`src/rtl/arbitrated_memory_pkg.sv`:
```
// Shared constants and helpers for the arbitrated memory and its arbiter.
package arbitrated_memory_pkg;

  localparam int MODE_RR    = 0;
  localparam int MODE_FIXED = 1;

  localparam logic RW_READ  = 1'b0;
  localparam logic RW_WRITE = 1'b1;

  // Index width for a channel count, never narrower than one bit.
  function automatic int clog2Min1(input int value);
    return (value <= 1) ? 1 : $clog2(value);
  endfunction

endpackage

```
`src/rtl/arbitrated_memory_if.sv`:
```
// Request/acknowledge bus between the executors and the arbitrated memory.
//
// Handshake: Req[c] is a level. The memory samples it on a rising edge; if
// channel c wins there, Ack[c] is high for exactly the following cycle, and
// RValid/RData/AckChannel describe that completed access. A channel is never
// granted in the cycle its Ack is high, so during Ack the requester either
// drops Req or presents its next request, which is sampled on the next edge.
interface arbitrated_memory_if
  import arbitrated_memory_pkg::*;
#(
  parameter int N        = 8,
  parameter int M        = 2,
  parameter int CHANNELS = 4
) ();

  localparam int IW = clog2Min1(CHANNELS);

  logic [CHANNELS-1:0]   Req;
  logic [CHANNELS-1:0]   RW;
  logic [CHANNELS*M-1:0] Select;
  logic [CHANNELS*N-1:0] WData;
  logic [CHANNELS-1:0]   Ack;
  logic                  RValid;
  logic [N-1:0]          RData;
  logic [IW-1:0]         AckChannel;

  modport master (
    output Req, RW, Select, WData,
    input  Ack, RValid, RData, AckChannel
  );

  modport slave (
    input  Req, RW, Select, WData,
    output Ack, RValid, RData, AckChannel
  );

endinterface

```
`src/rtl/arbitrated_memory_rr_arbiter.sv`:
```
// Single-grant arbiter: round-robin from a rotating pointer, or fixed
// priority with the lowest index winning.
module rr_arbiter
  import arbitrated_memory_pkg::*;
#(
  parameter int CHANNELS = 4,
  parameter int MODE     = MODE_RR,
  localparam int IW      = clog2Min1(CHANNELS)
) (
  input  logic                Clock,
  input  logic                Reset,
  input  logic [CHANNELS-1:0] eligible,
  output logic [CHANNELS-1:0] grant,
  output logic [IW-1:0]       grantIdx,
  output logic                anyGrant
);

  // Last winner in round-robin mode; the search starts just above it.
  logic [IW-1:0] pointer;

  // Pick the first eligible channel in search order.
  always_comb begin
    int            cand;
    logic [IW-1:0] candIdx;
    grant    = '0;
    grantIdx = '0;
    anyGrant = 1'b0;
    cand     = 0;
    candIdx  = '0;
    for (int i = 0; i < CHANNELS; i++) begin
      if (MODE == MODE_RR) begin
        cand = int'(pointer) + 1 + i;
        if (cand >= CHANNELS) cand = cand - CHANNELS;
      end else begin
        cand = i;
      end
      candIdx = IW'(cand);
      if (!anyGrant && eligible[candIdx]) begin
        anyGrant = 1'b1;
        grantIdx = candIdx;
      end
    end
    grant[grantIdx] = anyGrant;
  end

  // Pointer follows the winner; starts at the top so channel 0 wins first.
  always_ff @(posedge Clock) begin
    if (Reset) begin
      pointer <= IW'(CHANNELS - 1);
    end else if (anyGrant) begin
      pointer <= grantIdx;
    end
  end

endmodule

```
`src/rtl/arbitrated_memory.sv`:
```
// Shared word-addressed store serving one access per clock to CHANNELS
// requesters through the arbiter.
module arbitrated_memory
  import arbitrated_memory_pkg::*;
#(
  parameter int N        = 8,
  parameter int M        = 2,
  parameter int CHANNELS = 4,
  parameter int MODE     = MODE_RR
) (
  input logic                Clock,
  input logic                Reset,
  arbitrated_memory_if.slave bus
);

  localparam int COUNT = 2 ** M;
  localparam int IW    = clog2Min1(CHANNELS);

  logic [N-1:0]          mem [COUNT];
  logic [CHANNELS-1:0]   ackReg;
  logic [CHANNELS-1:0]   eligible;
  logic [CHANNELS-1:0]   grant;
  logic [IW-1:0]         grantIdx;
  logic                  anyGrant;
  logic [IW-1:0]         ackChannelReg;
  logic                  rValidReg;
  logic [N-1:0]          rDataReg;
  logic [M-1:0]          winAddr;
  logic [N-1:0]          winData;
  logic                  winRW;

  // A channel being acknowledged this cycle sits out one edge.
  assign eligible = bus.Req & ~ackReg;

  rr_arbiter #(
    .CHANNELS (CHANNELS),
    .MODE     (MODE)
  ) u_arbiter (
    .Clock    (Clock),
    .Reset    (Reset),
    .eligible (eligible),
    .grant    (grant),
    .grantIdx (grantIdx),
    .anyGrant (anyGrant)
  );

  // Route the winning channel's address, data and direction.
  always_comb begin
    winAddr = bus.Select[grantIdx*M +: M];
    winData = bus.WData[grantIdx*N +: N];
    winRW   = bus.RW[grantIdx];
  end

  // Perform the granted access and register the acknowledge outputs.
  always_ff @(posedge Clock) begin
    if (Reset) begin
      for (int a = 0; a < COUNT; a++) mem[a] <= '0;
      ackReg        <= '0;
      rValidReg     <= 1'b0;
      rDataReg      <= '0;
      ackChannelReg <= '0;
    end else begin
      ackReg    <= grant;
      rValidReg <= anyGrant && (winRW == RW_READ);
      if (anyGrant) begin
        ackChannelReg <= grantIdx;
        if (winRW == RW_WRITE) begin
          mem[winAddr] <= winData;
        end else begin
          rDataReg <= mem[winAddr];
        end
      end
    end
  end

  assign bus.Ack        = ackReg;
  assign bus.RValid     = rValidReg;
  assign bus.RData      = rDataReg;
  assign bus.AckChannel = ackChannelReg;

endmodule

```
`src/flat_wrapper.sv`:
```
// flat-port wrapper written by rule: the top's interface ports become plain ports
module arbitrated_memory_flat import arbitrated_memory_pkg::*;
#(
  parameter int N        = 8,
  parameter int M        = 2,
  parameter int CHANNELS = 4,
  parameter int MODE     = MODE_RR
)
  (Clock, Reset, bus_Req, bus_RW, bus_Select, bus_WData, bus_Ack, bus_RValid, bus_RData, bus_AckChannel);
  arbitrated_memory_if #(.N(N), .M(M), .CHANNELS(CHANNELS)) bus_i ();
  input logic Clock;
  input logic Reset;
  input wire logic [$bits(bus_i.Req)-1:0] bus_Req;
  input wire logic [$bits(bus_i.RW)-1:0] bus_RW;
  input wire logic [$bits(bus_i.Select)-1:0] bus_Select;
  input wire logic [$bits(bus_i.WData)-1:0] bus_WData;
  output wire logic [$bits(bus_i.Ack)-1:0] bus_Ack;
  output wire logic [$bits(bus_i.RValid)-1:0] bus_RValid;
  output wire logic [$bits(bus_i.RData)-1:0] bus_RData;
  output wire logic [$bits(bus_i.AckChannel)-1:0] bus_AckChannel;
  assign bus_i.Req = bus_Req;
  assign bus_i.RW = bus_RW;
  assign bus_i.Select = bus_Select;
  assign bus_i.WData = bus_WData;
  assign bus_Ack = bus_i.Ack;
  assign bus_RValid = bus_i.RValid;
  assign bus_RData = bus_i.RData;
  assign bus_AckChannel = bus_i.AckChannel;
  arbitrated_memory #(.N(N), .M(M), .CHANNELS(CHANNELS), .MODE(MODE)) u_core (.Clock(Clock), .Reset(Reset), .bus(bus_i));
endmodule
```
`config.mk`:
```
export PLATFORM = asap7
export DESIGN_NAME = arbitrated_memory_flat
export DESIGN_NICKNAME = d
export VERILOG_FILES = /design/src/rtl/arbitrated_memory_pkg.sv /design/src/rtl/arbitrated_memory_if.sv /design/src/rtl/arbitrated_memory_rr_arbiter.sv /design/src/rtl/arbitrated_memory.sv /design/src/flat_wrapper.sv
export SDC_FILE = /design/constraint.sdc
export NUM_CORES = 1
export LEC_CHECK = 0
export BUFFER_PORTS_ARGS = -buffer_cell BUFx2_ASAP7_75t_R
export CAP_MARGIN = 5
export CELL_PAD_IN_SITES_DETAIL_PLACEMENT = 1
export CELL_PAD_IN_SITES_GLOBAL_PLACEMENT = 1
export CORE_MARGIN = 2.5
export CORE_UTILIZATION = 44
export CORNER = WC
export DETAILED_ROUTE_END_ITERATION = 10
export GPL_TIMING_DRIVEN = 0
export PLACE_DENSITY = 0.85
export SYNTH_ARGS = -nofsm -noshare
export SYNTH_HDL_FRONTEND = slang
export SYNTH_SLANG_ARGS = --single-unit
```
`constraint.sdc`:
```
# times in ps, capacitances in fF
create_clock -name Clock -period 680 [get_ports Clock]
set_input_delay 102 -clock Clock [delete_from_list [all_inputs] [get_ports Clock]]
set_output_delay 102 -clock Clock [all_outputs]
set_load 3 [all_outputs]
```
Word level (Yosys, flattened, before mapping):

Memory sizes are Yosys's and may differ from the RTL's. A register that Yosys moved wholly into a read port is not among the register bits.
Index checks and enable logic that the tools add are counted.

* word-level logic and storage cells: 72
* output and inout bits: 15
* bits of input ports: 50
* register bits after elaboration: 9
* memories: 1
* RAM bits: 32

Memory list
* u_core.mem: depth 4, width 8, read ports 1, clocked after memory_dff 1, wr ports 4, line arbitrated_memory.sv:19 `logic [N-1:0] mem [COUNT];`

* mux-type cells: 33
* shifts and indexed selects: 2
* add/sub/neg operators: 8
* reductions and logical operators: 10
* bitwise gates (word level): 4
* magnitude comparators: 10

Operators by type and width (number)
* $shiftx A32 B6 Y8: 1
* $mux W2: 9
* $mux W1: 17
* $lt A2 B3 Y1 const B: 5
* $ge A4 B3 Y1 const B: 3
* $bmux W1 S2: 5
* $add A3 B2 Y4 const B: 2
* $and A4 B4 Y4: 2
* $mux W8: 1
* $reduce_or A8 Y1: 1
* $shiftx A8 B4 Y2: 1
* $sub A2 B1 Y2 const B: 4
* $logic_and A1 B1 Y1: 5
* $add A3 B1 Y4 const B: 1
* $not A4 Y4: 1
* $add A2 B1 Y3 const B: 1
* $ge A3 B3 Y1 const B: 1
* $logic_not A1 Y1: 3
* $demux W1 S2: 1
* $ge A2 B1 Y1 const B: 1
* $reduce_and A2 Y1: 1
* $not A1 Y1: 1

Longest topological paths before layout:

Gate-level depths: netlist of the first run.

* word-level depth: 23
* gate-level depth with buffers: 9
* mapped depth without buffers: 7

Hierarchy:

A second synthesis of the first run with hierarchy kept.

* cell total of the unflattened synthesis: 367
* area total of the unflattened synthesis: 44.542 µm²

By module, submodules not included
* arbitrated_memory: times used 1, area each 41.247 µm², cells each 336
* rr_arbiter: times used 1, area each 3.295 µm², cells each 31

Worst setup path before layout of the first run:

OpenSTA, ideal clock, no wires.

* kind: register -> register
* from: register u_core.ackReg[1] (netlist: u_core.bus.Ack[1])
* to: memory u_core.mem[0][4]
* path buffers: 2
* setup slack: 118.1 ps
* cell stages (with the launch flop): 10
* required time: 651.6 ps
* clock period less this slack: 561.9 ps
* arrival time: 533.4 ps
* cells stage by stage: DFFHQNx1 AOI22x1 AOI22x1 BUFx2 AND3x1 OR5x1 AOI22x1 BUFx4f AND3x1 AO21x2

RTL lines
* start: declaration: line arbitrated_memory.sv:20 `logic [CHANNELS-1:0] ackReg;`
* start signal: assignment: line arbitrated_memory.sv:63 `ackReg <= grant;`
* end: declaration: line arbitrated_memory.sv:19

==> flow_metrics.py, run 1 <==
metrics = {
    "layout": {
        "final_layout_size_suffix_gt1_frac": 0.361,
        "fin_area_sq_um": 51.6,
        "syn_to_final_growth_pct": 17.0,
        "final_common_cell": "BUFx2",
        "antenna_cells": 0,
        "num-nets-final": 478,
        "layout_common_cells": "BUFx2 (86), AND3x1 (66), DFFHQNx1 (49), INVx1 (29)",
    },
    "clock_tree": {
        "root_buffer": "BUFx2",
        "cts_buffers": 5,
        "cts_setup_buffers": 0,
        "htreeDepth": 2,
        "path_clk_slew_ps": 68,
        "cts_hold_buf": 0,
        "clock_path_buffers": 2,
        "cts_resized": 0,
        "clock_latency_ps": 87,
        "cts_tree": "done",
        "cts_sinks": 49,
    },
    "detailed_routing": {
        "drtIter0Drc": 90,
        "drtAntennaViolNets": 0,
        "wl_m4_um": 189,
        "wl_m3_um": 540,
        "firstDrtPassIters": 3,
        "drc": 0,
        "wl_m2_um": 394,
        "vias": 3573,
        "routed_wirelength_mm": 1.15,
        "drt-wirelength-per-cell_um": 2.30,
        "via_per_inst": 7.13,
    },
    "worst_setup_path": {
        "crit_top_cell": "AOI22x1",
        "cp_data_arrival_time_ps": 702,
        "critPathKind": "register to register",
        "path_cells": "AOI22x1 -> AOI22x1 -> BUFx2 -> AND3x1 -> OR5x1 -> AOI22x1 -> BUFx4f -> AND3x1 -> AO21x2",
        "cp_max_fo": 10,
        "path_buf_inv": 2,
        "required_ps": 746,
        "crit_family": "compound AO/OA/AOI/OAI gates",
        "slowest_delay_ps": 118,
        "crit_slowest_cell": "DFFHQNx1",
        "startpoint_type": "register",
        "endpoint_kind": "register",
    },
    "global_routing": {
        "grt_max_degree": 15,
        "grt_overflow": 0,
        "grt_pass1_vias": 3526,
        "grtUsageTotal": 0.0609,
        "grt_pass1_wl_mm": 1.81,
    },
    "logic_synthesis": {
        "yosysTopAreaCell": "DFFHQNx1",
        "synth_top_area_share": 0.324,
        "ys_seq_area_frac": 0.324,
        "ys_seq_elements": 49,
        "synth.cell_area_sq_um": 44.1,
        "synthesis.nets": 408,
        "postSynthAreaPerCell_sq_um": 0.123,
        "synthTopCellsByArea": "DFFHQNx1 (32%), AND3x1 (13%), AOI21x1 (6.6%)",
        "synth_cells": 358,
        "yosysWarnings": 1,
        "synth.distinct_cells": 32,
    },
    "pwr": {
        "p_comb_frac": 0.544,
        "peakVddDrop_mv": 1.93,
        "powerDensity_nw_per_um2": 6290,
        "p_sw_frac": 0.405,
        "p_int_w": 0.000192,
        "p_leak_nw": 591,
        "seqPwrFrac": 0.345,
        "clockPowerShare": 0.111,
        "switchingPower_w": 0.000131,
    },
    "hold_path": {
        "min_path_type": "input port to register",
    },
    "die": {
        "start_util": 0.456,
        "chipHeight_um": 15.0,
        "num_rows": 36,
        "die_area_sq_um": 225,
        "die_w_um": 15.0,
        "core-area_sq_um": 96.6,
        "io_pins": 65,
    },
    "place": {
        "hpwl_um": 941,
        "postPlaceCellArea_sq_um": 50.8,
        "io_buffers": 63,
        "gp_congestion": 0.549,
    },
    "status": {
        "outcome": "finished clean",
    },
    "sta": {
        "tightest_slew_ps": 121,
        "tns_ps": 0,
        "hold_viol": 0,
        "fin_crit_sh": 0.935,
        "max_freq_mhz": 1570,
        "finalMaxSlewViolations": 0,
        "finalClockSkew_ps": 9.71,
        "setup_violations": 0,
        "rsz0062_at_grt": "false",
        "relSlewSlack": 0.620,
        "layout_min_cycle_time_ps": 636,
    },
    "flow_run": {
        "drv_cap": 0,
    },
}
==> worst min-delay path, cell delays in order <==
cell    delay, ps
BUFx2          37
NOR2x1         20
AO21x1         31
==> final timing paths <==
kind                                        start          endpoint  slack [ps]  cells past startpoint
worst max-delay path            u_core.bus.Ack[1]  u_core.mem[0][0]          44                      9
worst min register to register   u_core.mem[3][6]  u_core.mem[3][6]          74                      1
worst min-delay path                        Reset  u_core.mem[2][0]          72                      3
worst max register to register  u_core.bus.Ack[1]  u_core.mem[0][0]          44                      9
==> power by group through the flow <==
stage | clock [W] | sequential (W) | combinational, W
6_report | 0.0000359 | 0.000112 | 0.000176
5_1_grt | 0.0000379 | 0.000113 | 0.000185
4_1_cts | 0.0000360 | 0.000112 | 0.000177
3_5_place_dp | 0 | 0.000115 | 0.000177
3_3_place_gp | 0 | 0.000115 | 0.000175
2_1_floorplan | 0 | 0.000113 | 0.000145
==> registers in the layout, indices dropped and copies added, names as in the netlist <==
name	cells
u_core.u_arbiter.pointer	2
u_core.bus.RValid	1
u_core.bus.RData	8
u_core.bus.AckChannel	2
u_core.mem	32
u_core.bus.Ack	4
==> stage by stage <==
stage / cells / util / worst slack (ps) / power (W) / hold WS (ps)
floorplan: 358 / - / 118 / 0.000258 / 73.4
global placement: 493 / 0.526 / 45.1 / 0.000289 / 75.5
detailed placement: 493 / 0.526 / 39.3 / 0.000292 / 76.2
CTS: 501 / 0.534 / 48.3 / 0.000325 / 71.0
global route: 501 / 0.534 / 16.3 / 0.000336 / 68.4
finish: 501 / 0.534 / 44.2 / 0.000324 / 71.6
==> synthesized netlist by cell type, drive strengths merged <==
cell / instances
OAI22: 8
BUF: 27
AO32: 1
OA21: 23
NOR3: 1
OAI21: 2
OR5: 2
OR2: 2
INV: 29
OA221: 8
OR3: 3
AOI21: 25
OR4: 11
DFFHQN: 49
AO21: 35
NAND2: 10
AND2: 9
AO22: 2
AOI22: 5
AND5: 1
OA22: 1
AND3: 66
AO221: 4
NOR2: 24
OA211: 2
AND4: 8
==> final cells by class <==
cell class | instances | area, sq um
fill | 743 | 45.0
multi-input combinational | 253 | 26.3
sequential | 49 | 14.3
timing repair buffer | 63 | 4.59
buffer | 27 | 2.22
tap | 72 | 2.10
inverter | 29 | 1.27
clock buffer | 8 | 0.802
==> logic make-up (layout without fill, tap and decap cells) <==
kind of cell	after synthesis	after routing	synth area share
AO/OA/AOI/OAI	116	116	0.313
flip-flops	49	49	0.324
buffers and inverters	56	127	0.0791
AND/OR/NAND/NOR	137	137	0.283
==> layer usage <==
metal / track usage / vias up
M7: 0 / -
M6: 0 / 0
M5: 0.0156 / 2
M4: 0.0471 / 25
M3: 0.120 / 208
M2: 0.115 / 1904
M1: - / 1434
Power figures use the tool's default switching activity.
==> run 2: changes to the inputs <==
--- a/config.mk
+++ b/config.mk
@@ -14,7 +14,7 @@
 export CORNER = WC
 export DETAILED_ROUTE_END_ITERATION = 10
 export GPL_TIMING_DRIVEN = 0
-export PLACE_DENSITY = 0.85
+export PLACE_DENSITY = 0.8
 export SYNTH_ARGS = -nofsm -noshare
 export SYNTH_HDL_FRONTEND = slang
 export SYNTH_SLANG_ARGS = --single-unit
==> run 2 against run 1 <==
  * Sequential power barely moved
  * Clock-buffer cell count unchanged
  * Core utilization is 0.42 points higher
  * Wire length increased by 1.8%
  * Register-to-register slack worse by 2 ps
  * Combinational power barely moved
  * Clock power grew 38%
  * Die area did not move
  * Clock skew grew 0.52 ps
  * Setup slack got worse by 2.3 ps
  * Critical path type unchanged
  * Largest cell class unchanged
==> flow_metrics.py, run 2 (same netlist as run 1, synthesis figures left out) <==
metrics = {
    "pwr": {
        "seqPwrFrac": 0.331,
        "p_comb_frac": 0.523,
        "clockPowerShare": 0.146,
        "peakVddDrop_mv": 2.08,
        "switchingPower_w": 0.000133,
        "p_int_w": 0.000205,
        "p_leak_nw": 601,
        "powerDensity_nw_per_um2": 6500,
        "finalPower_w": 0.000338,
        "p_sw_frac": 0.393,
    },
    "die": {
        "core-area_sq_um": 96.6,
        "die_w_um": 15.0,
        "start_util": 0.456,
        "die_area_sq_um": 225,
        "chipHeight_um": 15.0,
        "num_rows": 36,
        "io_pins": 65,
    },
    "sta": {
        "layout_min_cycle_time_ps": 638,
        "tns_ps": 0,
        "fin_ws_ps": 41.9,
        "fin_crit_sh": 0.938,
        "tightest_slew_ps": 121,
        "max_freq_mhz": 1570,
        "setup_violations": 0,
        "relSlewSlack": 0.622,
        "rsz0062_at_grt": "false",
        "hold_viol": 0,
        "finalClockSkew_ps": 10.2,
        "finalMaxSlewViolations": 0,
    },
    "layout": {
        "num-nets-final": 478,
        "final_layout_size_suffix_gt1_frac": 0.361,
        "regMostFlops": "u_core.mem",
        "antenna_cells": 0,
        "layout_common_cells": "BUFx2 (86), AND3x1 (66), DFFHQNx1 (49), INVx1 (29)",
        "syn_to_final_growth_pct": 17.9,
        "final_common_cell": "BUFx2",
        "fillers": 732,
        "largest_register_ffs": 32,
    },
    "detailed_routing": {
        "wl_m3_um": 563,
        "drt-wirelength-per-cell_um": 2.34,
        "drtAntennaViolNets": 0,
        "wl_m4_um": 180,
        "via_per_inst": 7.16,
        "drtIter0Drc": 84,
        "drc": 0,
        "firstDrtPassIters": 4,
        "wl_m2_um": 394,
        "routed_wirelength_mm": 1.17,
        "vias": 3585,
    },
    "worst_setup_path": {
        "startpoint_type": "register",
        "cp_max_fo": 10,
        "required_ps": 745,
        "endpoint_kind": "register",
        "critPathKind": "register to register",
        "cp_data_arrival_time_ps": 703,
    },
    "global_routing": {
        "grt_pass1_vias": 3568,
        "grt_max_degree": 16,
        "grtUsageTotal": 0.0618,
        "grt_pass1_wl_mm": 1.83,
        "grt_overflow": 0,
    },
    "clock_tree": {
        "cts_buffers": 5,
        "clock_latency_ps": 87,
        "clock_path_buffers": 2,
        "htreeDepth": 2,
        "cts_sinks": 49,
        "cts_tree": "done",
        "path_clk_slew_ps": 71,
        "root_buffer": "BUFx2",
        "cts_hold_buf": 0,
        "cts_setup_buffers": 0,
        "cts_resized": 0,
    },
    "place": {
        "hpwl_um": 952,
        "gp_congestion": 0.547,
        "dp_slack_ps": 33.6,
        "io_buffers": 63,
    },
    "flow_run": {
        "drv_cap": 0,
    },
    "hold_path": {
        "min_path_type": "input port to register",
    },
    "status": {
        "outcome": "finished clean",
    },
}
run 2: changes by cell type in the layout (fill, tap and decap cells not counted):
cell    delta
BUFx24     +1
BUFx10     +1
BUFx4f     -2
run 2: final timing paths:
| check | cells after the start | slack [ps] | to | start |
|---|---|---|---|---|
| max | 9 | 42 | u_core.mem[1][5] | u_core.bus.Ack[1] |
| min | 3 | 70 | u_core.mem[2][0] | Reset |
| max reg2reg | 9 | 42 | u_core.mem[1][5] | u_core.bus.Ack[1] |
| min reg2reg | 1 | 75 | u_core.mem[3][0] | u_core.mem[3][0] |
run 2: worst max-delay path: stages, from the launching register on:
cell      delay (ps)
DFFHQNx1         116
AOI22x1           65
AOI22x1           59
BUFx2             65
AND3x1            34
OR5x1             82
AOI22x1           69
BUFx4f            59
AND3x1            40
AO21x2            25
run 2: metal layers:
metal / vias up / global-route usage / share of wire
M7: - / 0 / 0
M6: 0 / 0 / 0
M5: 0 / 0.0148 / 0.030
M4: 26 / 0.0475 / 0.15
M3: 188 / 0.126 / 0.48
M2: 1937 / 0.114 / 0.34
M1: 1434 / - / -
run 2: layout make-up:
cell class                 instances  area (sq um)  area share
clock buffer                       8          1.21      0.0233
buffer                            27          2.22      0.0426
tap                               72          2.10      0.0404
timing repair buffer              63          4.59      0.0884
multi-input combinational        253          26.3       0.506
inverter                          29          1.27      0.0244
sequential                        49          14.3       0.275
run 2: power groups by stage:
stage / sequential [W] / clock, W / combinational, W
5_1_grt: 0.000113 / 0.0000509 / 0.000186
3_3_place_gp: 0.000115 / 0 / 0.000175
2_1_floorplan: 0.000113 / 0 / 0.000145
4_1_cts: 0.000112 / 0.0000493 / 0.000178
6_report: 0.000112 / 0.0000494 / 0.000177
3_5_place_dp: 0.000115 / 0 / 0.000178
run 2: stage by stage:
stage	utilization	hold slack (ps)	cell area (sq um)	cells
detailed placement	0.526	76.4	50.8	493
global route	0.538	68.5	52.0	501
floorplan	-	73.4	44.1	358
global placement	0.526	75.6	50.8	493
finish	0.538	69.7	52.0	501
CTS	0.538	69.3	52.0	501
==> run 3: changes to the inputs <==
--- a/config.mk
+++ b/config.mk
@@ -10,11 +10,11 @@
 export CELL_PAD_IN_SITES_DETAIL_PLACEMENT = 1
 export CELL_PAD_IN_SITES_GLOBAL_PLACEMENT = 1
 export CORE_MARGIN = 2.5
-export CORE_UTILIZATION = 44
+export CORE_UTILIZATION = 30
 export CORNER = WC
 export DETAILED_ROUTE_END_ITERATION = 10
 export GPL_TIMING_DRIVEN = 0
-export PLACE_DENSITY = 0.8
+export PLACE_DENSITY = 0.64
 export SYNTH_ARGS = -nofsm -noshare
 export SYNTH_HDL_FRONTEND = slang
 export SYNTH_SLANG_ARGS = --single-unit
==> run 3 against run 2 <==
  * Cell count is 3.0% higher
  * Combinational power hardly changed
  * Non-clock buffer count stayed put
  * Worst hold slack better by 5.7 ps
  * Core utilization is 18 points lower
  * First-iteration DRC count is 39% higher
  * Wire length is 4.8% higher
  * Highest routed layer unchanged
==> flow_metrics.py, run 3 (same netlist as run 1, synthesis figures left out) <==
metrics = {
    "status": {
        "outcome": "finished clean",
    },
    "global_routing": {
        "grt_pass1_wl_mm": 1.87,
        "busiest_layer": "M2",
        "grt_overflow": 0,
        "grt_pass1_vias": 3330,
        "grtUsageTotal": 0.0492,
        "grtUsagem4": 0.0346,
        "grt_use_m2": 0.104,
        "grt_max_degree": 16,
        "use_m3": 0.0877,
    },
    "detailed_routing": {
        "drc": 0,
        "firstDrtPassIters": 2,
        "vias": 3555,
        "drtIter0Drc": 117,
        "drtAntennaViolNets": 0,
        "routed_wirelength_mm": 1.23,
        "drt-wirelength-per-cell_um": 2.38,
        "via_per_inst": 6.89,
    },
    "place": {
        "hpwl_um": 987,
        "gp_congestion": 0.539,
        "io_buffers": 63,
    },
    "hold_path": {
        "min_to": "u_core.mem[3][0]",
        "min_from": "u_core.mem[3][0]",
        "whs_path_depth": 1,
        "min_path_type": "register to register",
    },
    "pwr": {
        "peakVddDrop_mv": 1.16,
        "p_leak_nw": 590,
        "finalPower_w": 0.000324,
        "powerDensity_nw_per_um2": 6230,
    },
    "sta": {
        "rsz0062_at_grt": "false",
        "finalMaxSlewViolations": 0,
        "layout_min_cycle_time_ps": 642,
        "setup_violations": 0,
        "fin_crit_sh": 0.945,
        "tightest_slew_ps": 125,
        "relSlewSlack": 0.610,
        "max_freq_mhz": 1560,
        "tns_ps": 0,
        "finalClockSkew_ps": 5.18,
        "hold_viol": 0,
    },
    "flow_run": {
        "drv_cap": 0,
    },
    "worst_setup_path": {
        "startpoint_type": "register",
        "cp_data_arrival_time_ps": 709,
        "critPathKind": "register to register",
        "required_ps": 746,
        "regToRegSetupSlack_ps": 38,
        "r2r-start": "u_core.bus.Ack[1]",
        "reg2reg_depth": 9,
        "rr_endpoint": "u_core.mem[0][4]",
        "endpoint_kind": "register",
        "cp_max_fo": 10,
    },
    "layout": {
        "final_core_util": 0.363,
        "syn_to_final_growth_pct": 17.8,
        "num-nets-final": 478,
        "final_common_cell": "BUFx2",
        "regMostFlops": "u_core.mem",
        "final_layout_size_suffix_gt1_frac": 0.360,
        "fillers": 890,
        "seq_area_sq_um": 14.3,
        "layout_common_cells": "BUFx2 (81), AND3x1 (66), DFFHQNx1 (49), INVx1 (29)",
        "largest_register_ffs": 32,
        "antenna_cells": 0,
        "multi_input_area_sq_um": 26.3,
    },
    "clock_tree": {
        "htreeDepth": 2,
        "cts_buffers": 5,
        "cts_tree": "done",
        "cts_setup_buffers": 0,
        "path_clk_slew_ps": 42,
        "cts_hold_buf": 0,
        "cts_resized": 0,
        "root_buffer": "BUFx4",
        "cts_sinks": 49,
        "clock_latency_ps": 84,
        "clock_path_buffers": 2,
    },
    "die": {
        "start_util": 0.308,
        "io_pins": 65,
        "core-area_sq_um": 143,
        "chipHeight_um": 17.1,
        "num_rows": 44,
        "die_w_um": 17.1,
        "die_area_sq_um": 293,
    },
}
[run 3: power breakdown]
part | internal, W | switching, W
clock network | 0.0000119 | 0.0000228
logic | 0.0000790 | 0.0000979
registers | 0.0000984 | 0.0000132
[run 3: worst max-delay path by stage]
stage	end	startpoint	depth (start not counted)
finish	u_core.mem[0][4]	u_core.bus.Ack[1]	9
global route	u_core.mem[0][4]	u_core.bus.Ack[1]	9
CTS	u_core.mem[1][6]	u_core.bus.Ack[1]	9
detailed placement	u_core.mem[1][6]	bus_Req[1]	10
global placement	u_core.mem[0][2]	bus_Req[1]	10
floorplan	u_core.mem[0][4]	u_core.bus.Ack[1]	9
[run 3: metal layers]
metal  wire length (um)  part of all wire
M2                  506              0.41
M3                  524              0.43
M4                  158              0.13
M5                   40             0.033
M6                    0                 0
M7                    0                 0
[run 3: final cells by class]
| class | instances | share of cell area |
|---|---|---|
| Clock inverter | 2 | 0.00365 |
| Clock buffer | 5 | 0.00983 |
| Tap cell | 88 | 0.0494 |
| Multi-Input combinational cell | 253 | 0.506 |
| Timing Repair Buffer | 63 | 0.0884 |
| Buffer | 27 | 0.0427 |
| Inverter | 29 | 0.0244 |
| Sequential cell | 49 | 0.275 |
[run 3: critical path: stages (launching register included)]
cell	delay, ps
DFFHQNx1	112
AOI22x1	73
AOI22x1	59
BUFx2	65
AND3x1	34
OR5x1	80
AOI22x1	69
BUFx4f	60
AND3x1	41
AO21x2	25
[run 3: through the flow]
stage / area [sq um] / instances / setup slack, ps / hold WS (ps)
finish: 51.9 / 516 / 37.6 / 75.5
global route: 51.9 / 516 / 19.1 / 78.1
CTS: 51.9 / 516 / 43.1 / 75.8
detailed placement: 51.2 / 509 / 24.7 / 76.1
global placement: 51.2 / 509 / 27.6 / 75.5
floorplan: 44.1 / 358 / 118 / 73.4
